**src/rtl/bcd_counter_n.sv**
```systemverilog
// bcd_counter_n: N-digit packed-BCD counter with modulo window [MIN_VALUE, MAX_VALUE], load, optional down-count, wrap pulse.
// Ports: clk; i_rst_n async active-low reset; i_en count enable; i_up direction (1 = up);
//        i_load sync load strobe; i_load_value packed-BCD load value; q registered count; o_wrap registered wrap pulse.
// Define BCD_CNT_DOWN_EN to build decrement/down-wrap logic; otherwise i_up is ignored and the counter is up-only.
module bcd_counter_n #(
  parameter int DIGITS = 4,
  parameter logic [4*DIGITS-1:0] INIT_VALUE = '0,
  parameter logic [4*DIGITS-1:0] MIN_VALUE = '0,
  parameter logic [4*DIGITS-1:0] MAX_VALUE = {DIGITS{4'h9}}
) (
  input  logic                  clk,
  input  logic                  i_rst_n,
  input  logic                  i_en,
  input  logic                  i_up,
  input  logic                  i_load,
  input  logic [4*DIGITS-1:0]   i_load_value,
  output logic [4*DIGITS-1:0]   q,
  output logic                  o_wrap
);
  localparam int W = 4*DIGITS;
  function automatic logic bcd_ok(input logic [W-1:0] v);
    bcd_ok = 1'b1;
    for (int i = 0; i < DIGITS; i++) if (v[4*i+:4] > 4'd9) bcd_ok = 1'b0;
  endfunction
  if (DIGITS < 1 || DIGITS > 8 || !bcd_ok(INIT_VALUE) || !bcd_ok(MIN_VALUE) || !bcd_ok(MAX_VALUE) ||
      MIN_VALUE > INIT_VALUE || INIT_VALUE > MAX_VALUE) begin : g_bad_params
    $error("bcd_counter_n: illegal parameters");
  end
  logic [W-1:0] cnt_q, cnt_d, inc, clamp;
  logic wrap_q, wrap_d, c;
  // Full ripple carry: a digit rolls 9->0 only while every lower digit is also rolling.
  always_comb begin
    inc = cnt_q;
    clamp = i_load_value;
    c = 1'b1;
    for (int i = 0; i < DIGITS; i++) begin
      inc[4*i+:4] = c ? (cnt_q[4*i+:4] >= 4'd9 ? 4'd0 : cnt_q[4*i+:4] + 4'd1) : cnt_q[4*i+:4];
      c = c & (cnt_q[4*i+:4] >= 4'd9);
      clamp[4*i+:4] = i_load_value[4*i+:4] > 4'd9 ? 4'd9 : i_load_value[4*i+:4];
    end
  end
`ifdef BCD_CNT_DOWN_EN
  logic [W-1:0] dec;
  logic b;
  always_comb begin
    dec = cnt_q;
    b = 1'b1;
    for (int i = 0; i < DIGITS; i++) begin
      dec[4*i+:4] = b ? (cnt_q[4*i+:4] == 4'd0 ? 4'd9 : cnt_q[4*i+:4] - 4'd1) : cnt_q[4*i+:4];
      b = b & (cnt_q[4*i+:4] == 4'd0);
    end
  end
`else
  logic unused_up;
  assign unused_up = i_up;
`endif
  always_comb begin
    cnt_d = cnt_q;
    wrap_d = 1'b0;
    if (i_load) cnt_d = clamp;
    else if (i_en) begin
`ifdef BCD_CNT_DOWN_EN
      if (!i_up) begin
        wrap_d = cnt_q <= MIN_VALUE;
        cnt_d = wrap_d ? MAX_VALUE : dec;
      end else
`endif
      begin
        wrap_d = cnt_q >= MAX_VALUE;
        cnt_d = wrap_d ? MIN_VALUE : inc;
      end
    end
  end
  always_ff @(posedge clk or negedge i_rst_n) begin
    if (!i_rst_n) begin
      cnt_q <= INIT_VALUE;
      wrap_q <= 1'b0;
    end else begin
      cnt_q <= cnt_d;
      wrap_q <= wrap_d;
    end
  end
  assign q = cnt_q;
  assign o_wrap = wrap_q;
endmodule

```
**config.mk**
```make
export PLATFORM = asap7
export DESIGN_NAME = bcd_counter_n
export DESIGN_NICKNAME = d
export VERILOG_FILES = /design/src/rtl/bcd_counter_n.sv
export SDC_FILE = /design/constraint.sdc
export NUM_CORES = 1
export LEC_CHECK = 0
export ABC_CLOCK_PERIOD_IN_PS = 780
export CORE_MARGIN = 1.2
export CORE_UTILIZATION = 61
export CORNER = TC
export DETAILED_ROUTE_END_ITERATION = 8
export DONT_BUFFER_PORTS = 1
export GPL_TIMING_DRIVEN = 0
export HOLD_SLACK_MARGIN = 5.0
export PLACE_DENSITY = 0.79
export SLEW_MARGIN = 20
export SYNTH_ARGS = -nofsm -noshare
export SYNTH_HDL_FRONTEND = slang
export SYNTH_SLANG_ARGS = --single-unit
```
**constraint.sdc**
```tcl
# times in ps, capacitances in fF
create_clock -name clk -period 780 [get_ports clk]
set_input_delay 156 -clock clk [delete_from_list [all_inputs] [get_ports clk]]
set_output_delay 156 -clock clk [all_outputs]
set_load 5 [all_outputs]
```
# Yosys cells after proc, flatten, opt, wreduce, memory -nomap -nowiden
# Index checks and enable logic that the tools add are counted.
[word_totals] ff_bits=17
[op_classes] add_sub_neg=4 n_lt_le_gt_ge=9 n_mux=16 n_bitwise=2 n_reduce_logical=7
[ops] cell="16-bit 2-to-1 mux" count=3
[ops] cell="4-bit 2-to-1 mux" count=11
[ops] cell="4-bit by 1-bit adder with 4-bit output, second input constant" count=4
[ops] cell="16-bit greater-or-equal comparator, second input constant" count=1
[ops] cell="4-bit greater-or-equal comparator, second input constant" count=4
[ops] cell="4-bit greater-than comparator, second input constant" count=4
[ops] cell="3-bit nonzero test" count=3
[ops] cell="2-bit AND reduction" count=3
[ops] cell="1-bit bitwise AND" count=2
[ops] cell="1-bit 2-to-1 mux" count=2
[ops] cell="2-bit nonzero test" count=1

# Longest topological paths before layout
# Gate-level depths: netlist of run 1.
[logic_depth] ltp_word=7 depth_mapped=8

# Worst setup path before layout of run 1
# Ideal clock, no wire load.
[synth_timing] path_kind="input to register" start="in i_load" end="reg cnt_q[6] (netlist: q[6])" setup_time_ps=22.6 t_arrival_ps=301.7 required_time_ps=757.4 path_slack_ps=455.7 cell_stages=6 path_buffers=1 cell_sequence="INVx1 AND3x1 AO21x1 BUFx6f AO21x1 AO32x1"
[synth_between] elab_chain_cells=2 elab_cells_between_ends=4 classes_between="1 x mux; 3 x reduce/logical"
[synth_rtl] item="start: declaration" line="15" rtl="input logic i_load,"
[synth_rtl] item="3-bit nonzero test (no source line) / 2-bit nonzero test (equally long branches)"
[synth_rtl] item="2-bit AND reduction (no source line)"
[synth_rtl] item="end signal: assignment" line="79" rtl="cnt_q <= cnt_d;"
[synth_rtl] item="end: declaration" line="29" rtl="logic [W-1:0] cnt_q, cnt_d, inc, clamp;"
# Parallel ways exist; a longest one is shown, timed or not.
# A chain may end at the register's enable or synchronous reset.

# Worst setup path after layout of run 1
[layout_timing] start="reg cnt_q[12] (netlist: q[12])" end="out q[12]"
[layout_rtl] item="end: declaration" line="17" rtl="output logic [4*DIGITS-1:0] q,"
# No word-level cell between the ends.

==> metrics.csv, run 1 <==
stage,metric,value,unit
status,status,completed,
floorplan,die_y,8.16,um
cts,numCtsBuffers,3,
floorplan,row_count,20,
hold_path,min_path_type,flop to flop,
yosys,ys_types,30,
layout,regArea,6.44,um^2
setup_path,crit_slowest_cell,DFFASRHQNx1,
cts,post_cts_resize_count,0,
yosys,seq_area_frac_synth,31.8,%
drt,wire_per_inst,1.88,um
layout,nets,203,
timing,fmax,2950,MHz
placement,portBuffers,0,
global_route,grt_pass1_wl,673,um
timing,finalCritPeriodShare,43.5,%
placement,dpl.cell_count,217,
cts,path_clk_slew,31,ps
setup_path,cp.arrival,183,ps
timing,max_slew_margin,75.4,%
yosys,synthTopCellsByArea,"DFFASRHQNx1, AO21x1, OA21x2",
cts,holdBufCountCts,0,
layout,fin_cells,221,
layout,areaGrowthSynthToFinish,10.7,%
timing,setup_slack,441,ps
timing,worst_pin_slew,78.7,ps
setup_path,crit_type,flop to output pin,
flow_run,drv_cap,0,
layout,multi_input_area,11.9,um^2
global_route,grt_max_degree,18,
setup_path,crit_family,flip-flops,
yosys,synth_area,20.3,um^2
timing,finalSetupViolations,0,
cts,cts_tree,done,
setup_path,end_kind,output pin,
placement,place_ws,445,ps
floorplan,start_util,66.1,%
yosys,yosysTopAreaCellShare,31.8,%
setup_path,slowest_delay,89,ps
timing,grt_setup_unrepaired,no,
cts,ctsRootBufferMaster,BUFx2,
yosys,synth.ff_latch_count,17,
setup_path,crit_chain,INVx1,
floorplan,die_area,66.6,um^2
cts,clock-sinks,17,
yosys,synth_top_cell_by_area,DFFASRHQNx1,
timing,timing.setup.tns,0,ps
power_and_ir_drop,p_leak,14.0,nW
layout,drive_above_1_share,26.5,%
global_route,grt-ovfl-total,0,
layout,n_antenna_cell,0,
yosys,yosysWarnings,1,
timing,fin_crit,339,ps
global_route,track_usage,7.70,%
timing,hold_viol_final,0,
timing,skew,3.39,ps
setup_path,cp.required,624,ps
cts,cts_setup_buffers,0,
placement,place_congestion,0.506,
global_route,grt_pass1_vias,1512,
cts,clk_latency,45,ps
drt,drc_errors,0,
drt,viasPerCell,7.12,
drt,vias,1573,
yosys,postSynth.asyncResetShare,100,%
drt,wl,415,um
layout,post-route-util,73.2,%
floorplan,die_x,8.16,um
timing,slew_viol_final,0,
setup_path,crit_buf_inv,1,
power_and_ir_drop,p_total,0.0980,mW
floorplan,coreArea,30.6,um^2
drt,drt-pass1-iter-count,2,
setup_path,critPathMaxFanout,7,
drt,drt_iter0_drc,29,
yosys,syn_inst,161,
drt,antenna_left,0,
placement,dp_hpwl,323,um
cts,ctsLongestPathBuffers,2,
yosys,avgSynthCellArea,0.126,um^2
power_and_ir_drop,vdd_drop_max,2.21,mV
setup_path,cp-start-kind,flop,
yosys,synthFlopType,DFFASRHQNx1,
power_and_ir_drop,power_density,4370,mW/mm^2
cts,cts_max_level,1,
floorplan,io_pins,38,
layout,fillers,177,
[placed cells by master, fill, tap and decap left out, drive strengths merged]
| cell type | count |
|---|---|
| INV | 25 |
| AO21 | 17 |
| DFFASRHQN | 17 |
| TIEHI | 17 |
| AND2 | 13 |
| OA21 | 11 |
| BUF | 10 |
| AO32 | 9 |
| AND3 | 8 |
| OR3 | 8 |
| NAND2 | 7 |
| NOR2 | 6 |
| OR2 | 5 |
| AOI21 | 5 |
| AND4 | 4 |
| AO221 | 3 |
| AOI211 | 2 |
| OAI21 | 2 |
| OA31 | 2 |
| XNOR2 | 2 |
| XOR2 | 2 |
| AO22 | 2 |
| AO31 | 1 |
| AOI221 | 1 |
| OAI22 | 1 |
| OA211 | 1 |
[cells in the mapped netlist (all sizes together) (3+ instances only)]
master and instances:
AO221 3, NOR2 6, BUF 6, NAND2 7
OR3 8, AO32 9, OA21 11, AND2 13
DFFASRHQN 17, AND4 4, AOI21 5, INV 25
AO21 17, OR2 5, AND3 8
[through the flow]
step | hold WS, ps | area [um^2]
floorplan | 67.7 | 21.0
global placement | 71.0 | 22.1
detailed placement | 71.5 | 22.1
CTS | 69.9 | 22.4
global route | 72.9 | 22.4
finish | 69.5 | 22.4
[layout make-up]
| type | count | share of cell area [%] |
|---|---|---|
| Buffer | 6 | 3.45 |
| Clock buffer | 4 | 1.30 |
| Inverter | 25 | 4.88 |
| Multi-Input combinational cell | 112 | 53.1 |
| Sequential cell | 17 | 28.8 |
| Tap cell | 40 | 5.20 |
| Tie cell | 17 | 3.32 |
[kinds of logic after synthesis]
family | Yosys count | synth area share (%)
flip-flops | 17 | 31.8
buffers and inverters | 31 | 9.22
AND/OR/NAND/NOR | 51 | 22.6
XOR/XNOR | 4 | 3.17
other | 1 | 0.216
AO/OA/AOI/OAI | 57 | 33.0
[power breakdown]
group          switching [mW]  internal (mW)
Clock                 0.00823        0.00524
Sequential            0.00720         0.0269
Combinational          0.0282         0.0222
[path summary, 6_finish.rpt]
| path | from | cells past startpoint | slack [ps] | to |
|---|---|---|---|---|
| max reg2reg | q[15]$_DFFE_PN0P_ | 6 | 461 | q[9]$_DFFE_PN0P_ |
| min in group asynchronous | i_rst_n | 0 | 82 | q[10]$_DFFE_PN0P_ |
| min reg2reg | q[2]$_DFFE_PN0P_ | 1 | 70 | q[2]$_DFFE_PN0P_ |
| min | q[2]$_DFFE_PN0P_ | 1 | 70 | q[2]$_DFFE_PN0P_ |
| max | q[12]$_DFFE_PN0P_ | 1 | 441 | q[12] |
| max in group asynchronous | i_rst_n | 0 | 683 | q[8]$_DFFE_PN0P_ |
[state kept, by name (all words and copies together) (netlist names)]
| name | count |
|---|---|
| q | 16 |
| o_wrap | 1 |
[metal layers]
metal  global-route usage [%]  routed length [um]  vias up
M5                       3.56                  31        0
M4                       2.01                  41       31
M1                          -                   -      589
M3                       15.5                 198      115
M6                          0                   0        0
M2                       16.5                 143      838
M7                          0                   0        -
(Power assumes the default switching activity.)
==> run 2, diff against run 1 <==
- ABC_CLOCK_PERIOD_IN_PS: 780 -> 300
- CORE_UTILIZATION: 61 -> 56
- PLACE_DENSITY: 0.79 -> 0.77
- clock period: 780 -> 300 ps (I/O delays scaled with it)
==> metrics.csv, run 2 (synthesis results as in run 1) <==
stage,metric,value,unit
setup_path,cp.required,344,ps
setup_path,r2r-start,q[8]$_DFFE_PN0P_,
floorplan,row_count,21,
placement,place_ws,-12.1,ps
setup_path,cp-startpoint,q[8]$_DFFE_PN0P_,
timing,setup_slack,7.46,ps
cts,numCtsBuffers,3,
drt,antenna_left,0,
placement,dp_hpwl,332,um
status,status,completed,
setup_path,crit_type,flop to flop,
cts,clk_latency,45,ps
layout,fin_cells,239,
floorplan,start_util,60.1,%
hold_path,min_path_type,input pin to flop,
power_and_ir_drop,p_sw_share,44.0,%
cts,cts_tree,done,
setup_path,critPathMaxFanout,7,
setup_path,reg2regPathDepth,8,
cts,cts_max_level,1,
layout,fillers,183,
flow_run,drv_cap,0,
drt,drt_iter0_drc,34,
layout,drive_above_1_share,34.0,%
global_route,grt_pass1_wl,715,um
timing,max_slew_margin,75.5,%
drt,drc_errors,0,
drt,viasPerCell,7.11,
floorplan,coreArea,33.7,um^2
global_route,track_usage,8.01,%
power_and_ir_drop,p_clk_share,12.9,%
drt,vias,1700,
placement,place_congestion,0.502,
timing,finalCritPeriodShare,97.5,%
layout,n_antenna_cell,0,
global_route,grt-ovfl-total,0,
hold_path,min-delay-start,i_load_value[7],
layout,areaGrowthSynthToFinish,17.8,%
power_and_ir_drop,p_int,0.153,mW
cts,ctsLongestPathBuffers,2,
power_and_ir_drop,power_frac_comb,56.9,%
drt,wire_per_inst,1.92,um
layout,final_common_cell,INVx1,
timing,fin_crit,293,ps
layout,largest_reg_flops,16,
cts,clock-sinks,17,
cts,ctsRootBufferMaster,BUFx2,
timing,worst_pin_slew,78.5,ps
floorplan,die_y,8.41,um
timing,slew_viol_final,0,
power_and_ir_drop,p_seq_share,30.2,%
timing,hold_viol_final,0,
placement,portBuffers,0,
global_route,grt_pass1_vias,1635,
power_and_ir_drop,power_density,11400,mW/mm^2
placement,dpl.cell_count,219,
timing,timing.setup.tns,0,ps
drt,wl,459,um
setup_path,cp.arrival,337,ps
floorplan,die_x,8.41,um
power_and_ir_drop,power.switching,0.120,mW
power_and_ir_drop,vdd_drop_max,2.85,mV
setup_path,end_kind,flop,
floorplan,io_pins,38,
drt,drt-pass1-iter-count,3,
power_and_ir_drop,p_leak,15.6,nW
cts,path_clk_slew,31,ps
timing,fmax,3420,MHz
layout,layout_common_cells,"INVx1, DFFASRHQNx1, TIEHIx1, AO21x1, BUFx3",
hold_path,worstHoldPathCells,2,
floorplan,die_area,70.8,um^2
timing,skew,3.86,ps
setup_path,cp-start-kind,flop,
timing,grt_setup_unrepaired,no,
layout,nets,219,
global_route,grt_max_degree,18,
timing,finalSetupViolations,0,
run 2: critical path, cell delays in order (launching register included):
cell and delay (ps):
DFFASRHQNx1 65, BUFx6f 24, OR3x1 27, OR3x1 38
OR3x1 37, AO21x1 26, BUFx6f 22, AO21x1 22
AO32x1 29
run 2: per-stage QoR:
| stage | total power, mW | util, % | hold WS [ps] | instance area (um^2) |
|---|---|---|---|---|
| after floorplan | 0.209 | - | 38.8 | 21.0 |
| after global placement | 0.219 | 65.8 | 39.2 | 22.2 |
| after detailed placement | 0.221 | 65.8 | 39.2 | 22.2 |
| after CTS | 0.265 | 69.1 | 14.8 | 23.3 |
| after global routing | 0.283 | 70.8 | 14.2 | 23.9 |
| final | 0.273 | 70.8 | 14.2 | 23.9 |
run 2: timing repair:
action | 4_1_cts | 5_1_grt
hold buffers | 1 | 0
endpoints found under the hold margin | 17 | 0
resized for setup | 2 | 1
pin swaps | 0 | 3
setup endpoints to repair | 9 | 7
setup buffers | 8 | 7
cloned | 0 | 1
run 2: routing by layer:
layer	global-route usage, %	wire [um]	vias up
M1	-	-	624
M2	15.7	136	916
M3	17.3	228	134
M4	2.98	63	26
M5	3.11	30	0
M6	0	0	0
M7	0	0	-
run 2: power by group through the flow:
stage          logic [mW]  clock network (mW)  registers, mW
6_report            0.155              0.0352         0.0823
4_1_cts             0.147              0.0353         0.0829
3_5_place_dp        0.131                   0         0.0901
5_1_grt             0.162              0.0378         0.0834
2_1_floorplan       0.121                   0         0.0875
3_3_place_gp        0.129                   0         0.0899
run 2: final timing paths:
path                                    end  slack, ps
max                        q[6]$_DFFE_PN0P_          7
max reg2reg                q[6]$_DFFE_PN0P_          7
max in group asynchronous  q[3]$_DFFE_PN0P_        260
min reg2reg                q[7]$_DFFE_PN0P_         79
min                        q[7]$_DFFE_PN0P_         14
min in group asynchronous  q[5]$_DFFE_PN0P_         18
run 2: final cells by class:
| cell class | instances | area [um^2] | share of cell area, % |
|---|---|---|---|
| clock buffers | 4 | 0.292 | 1.22 |
| flip-flops and latches | 17 | 6.44 | 27.0 |
| repair buffers | 16 | 1.39 | 5.81 |
| inverters | 25 | 1.11 | 4.65 |
| tie cells | 17 | 0.744 | 3.12 |
| well taps | 42 | 1.22 | 5.13 |
| multi-input cells | 113 | 12.1 | 50.9 |
| plain buffers | 5 | 0.510 | 2.14 |
==> run 3, diff against run 2 <==
- ABC_AREA: default -> 1
- CORE_UTILIZATION: 56 -> 57
- PLACE_DENSITY: 0.77 -> 0.78
==> metrics.csv, run 3 <==
stage,metric,value,unit
status,status,completed,
setup_path,end_kind,flop,
timing,grt_setup_unrepaired,no,
drt,vias,1651,
yosys,ys_types,29,
yosys,ys_top_cells_by_count,"NAND2x1, INVx1, OAI21x1, DFFASRHQNx1, NOR2x1",
floorplan,io_pins,38,
setup_path,crit_family,simple AND/OR/NAND/NOR gates,
power_and_ir_drop,p_leak,16.7,nW
layout,nets,243,
cts,cts_max_level,1,
cts,path_clk_slew,31,ps
hold_path,min_path_type,input pin to flop,
layout,n_antenna_cell,0,
layout,areaGrowthSynthToFinish,13.5,%
drt,wire_per_inst,1.65,um
drt,drc_errors,0,
setup_path,crit_chain,INVx6 > OAI21x1 > NOR2x1 > AND2x2 > INVx1 > NAND3x1 > NAND3x1 > NAND2x1,
drt,viasPerCell,6.23,
placement,portBuffers,0,
setup_path,cp-start-kind,flop,
floorplan,die_area,76.4,um^2
floorplan,die_x,8.74,um
cts,clock-sinks,17,
global_route,grt_max_degree,18,
drt,drt_iter0_drc,16,
yosys,synthTopCellsByArea,"DFFASRHQNx1, NAND2x1, OAI21x1",
flow_run,drv_cap,0,
setup_path,crit_path_frequent_cell,NAND3x1,
timing,slew_viol_final,0,
timing,finalCritPeriodShare,95.7,%
floorplan,start_util,61.6,%
yosys,yosysWarnings,1,
power_and_ir_drop,p_total,0.499,mW
yosys,synth.most_common_cell,NAND2x1,
global_route,track_usage,7.41,%
power_and_ir_drop,power_density,19200,mW/mm^2
yosys,synthFlopType,DFFASRHQNx1,
power_and_ir_drop,vdd_drop_max,5.04,mV
drt,drt-pass1-iter-count,3,
placement,dp_hpwl,360,um
timing,timing.setup.tns,0,ps
floorplan,row_count,22,
timing,fin_crit,287,ps
yosys,synth_top_cell_by_area,DFFASRHQNx1,
cts,ctsLongestPathBuffers,2,
layout,largest_reg_flops,16,
yosys,yosysTopAreaCellShare,28.1,%
yosys,synth.ff_latch_count,17,
layout,drive_above_1_share,21.3,%
timing,max_slew_margin,67.2,%
layout,layout_common_cells,"NAND2x1, INVx1, OAI21x1, DFFASRHQNx1, TIEHIx1",
cts,cts_tree,done,
timing,fmax,3480,MHz
drt,wl,437,um
setup_path,slowest_delay,88,ps
floorplan,die_y,8.74,um
global_route,grt_pass1_wl,743,um
global_route,grt-ovfl-total,0,
timing,worst_pin_slew,105,ps
setup_path,reg2reg_slack,13,ps
setup_path,critPathMaxFanout,4,
global_route,grt_pass1_vias,1673,
cts,numCtsBuffers,3,
setup_path,cp.arrival,316,ps
floorplan,coreArea,37.2,um^2
placement,place_congestion,0.499,
timing,finalSetupViolations,0,
yosys,seq_area_frac_synth,28.1,%
cts,ctsRootBufferMaster,BUFx2,
cts,clk_latency,46,ps
drt,antenna_left,0,
setup_path,crit_buf_inv,2,
setup_path,crit_slowest_cell,DFFASRHQNx1,
setup_path,crit_type,flop to flop,
yosys,avgSynthCellArea,0.119,um^2
layout,final_common_cell,NAND2x1,
yosys,postSynth.asyncResetShare,100,%
yosys,synth_area,22.9,um^2
setup_path,cp.required,329,ps
yosys,syn_inst,193,
timing,hold_viol_final,0,
timing,skew,3.56,ps
==> run 3: final timing paths <==
| check | from | to | cells after the start |
|---|---|---|---|
| min in group asynchronous | i_rst_n | q[2]$_DFFE_PN0P_ | 1 |
| worst min register to register | q[2]$_DFFE_PN0P_ | q[2]$_DFFE_PN0P_ | 1 |
| worst max-delay path | q[7]$_DFFE_PN0P_ | q[15]$_DFFE_PN0P_ | 8 |
| worst min-delay path | i_en | o_wrap$_DFF_PN0_ | 1 |
| max in group asynchronous | i_rst_n | q[14]$_DFFE_PN0P_ | 1 |
| worst max register to register | q[7]$_DFFE_PN0P_ | q[15]$_DFFE_PN0P_ | 8 |
==> run 3: per-layer routing <==
layer | vias up | routed length, um | global-route usage, %
M1 | 659 | - | -
M2 | 882 | 146 | 14.0
M3 | 88 | 218 | 16.0
M4 | 22 | 47 | 3.14
M5 | 0 | 24 | 2.94
M6 | 0 | 0 | 0
M7 | - | 0 | 0
==> run 3: timing repair <==
item                       CTS  global route
hold endpoints to repair    17             0
setup endpoints to repair    4            11
resized for setup            1             0
hold buffers                 1             0
pin swaps                    0             2
setup buffers                2             5
==> run 3: layout make-up <==
cell class	instances	area [um^2]
tie	17	0.744
timing repair buffer	8	0.802
sequential	17	6.44
multi-input combinational	134	14.1
tap	44	1.28
clock buffer	4	0.292
fill	221	11.2
buffer	3	0.335
inverter	38	1.97
==> run 3: power breakdown <==
group | total, mW | internal (mW) | switching, mW
registers | 0.134 | 0.0957 | 0.0387
logic | 0.328 | 0.113 | 0.216
clock network | 0.0356 | 0.0136 | 0.0220
==> run 3: cell families after synthesis <==
family	count (synthesis)	share of synthesized area, %
and+or+nand+nor	74	31.5
AOI/OAI and AO/OA	58	28.8
buffers and inverters	41	9.99
DFF	17	28.1
xor gates and xnor gates	2	1.40
other	1	0.191
==> run 3: per-stage QoR <==
| step | utilization (%) | cell area (um^2) | cells | hold WS, ps | setup WS, ps |
|---|---|---|---|---|---|
| after floorplan | - | 23.6 | 209 | 38.8 | 11.6 |
| after global placement | 66.9 | 24.9 | 253 | 39.2 | -14.6 |
| after detailed placement | 66.9 | 24.9 | 253 | 39.2 | -17.9 |
| after CTS | 68.4 | 25.4 | 260 | 8.89 | 1.05 |
| after global routing | 69.9 | 26.0 | 265 | 8.15 | 1.59 |
| final | 69.9 | 26.0 | 265 | 9.27 | 12.8 |
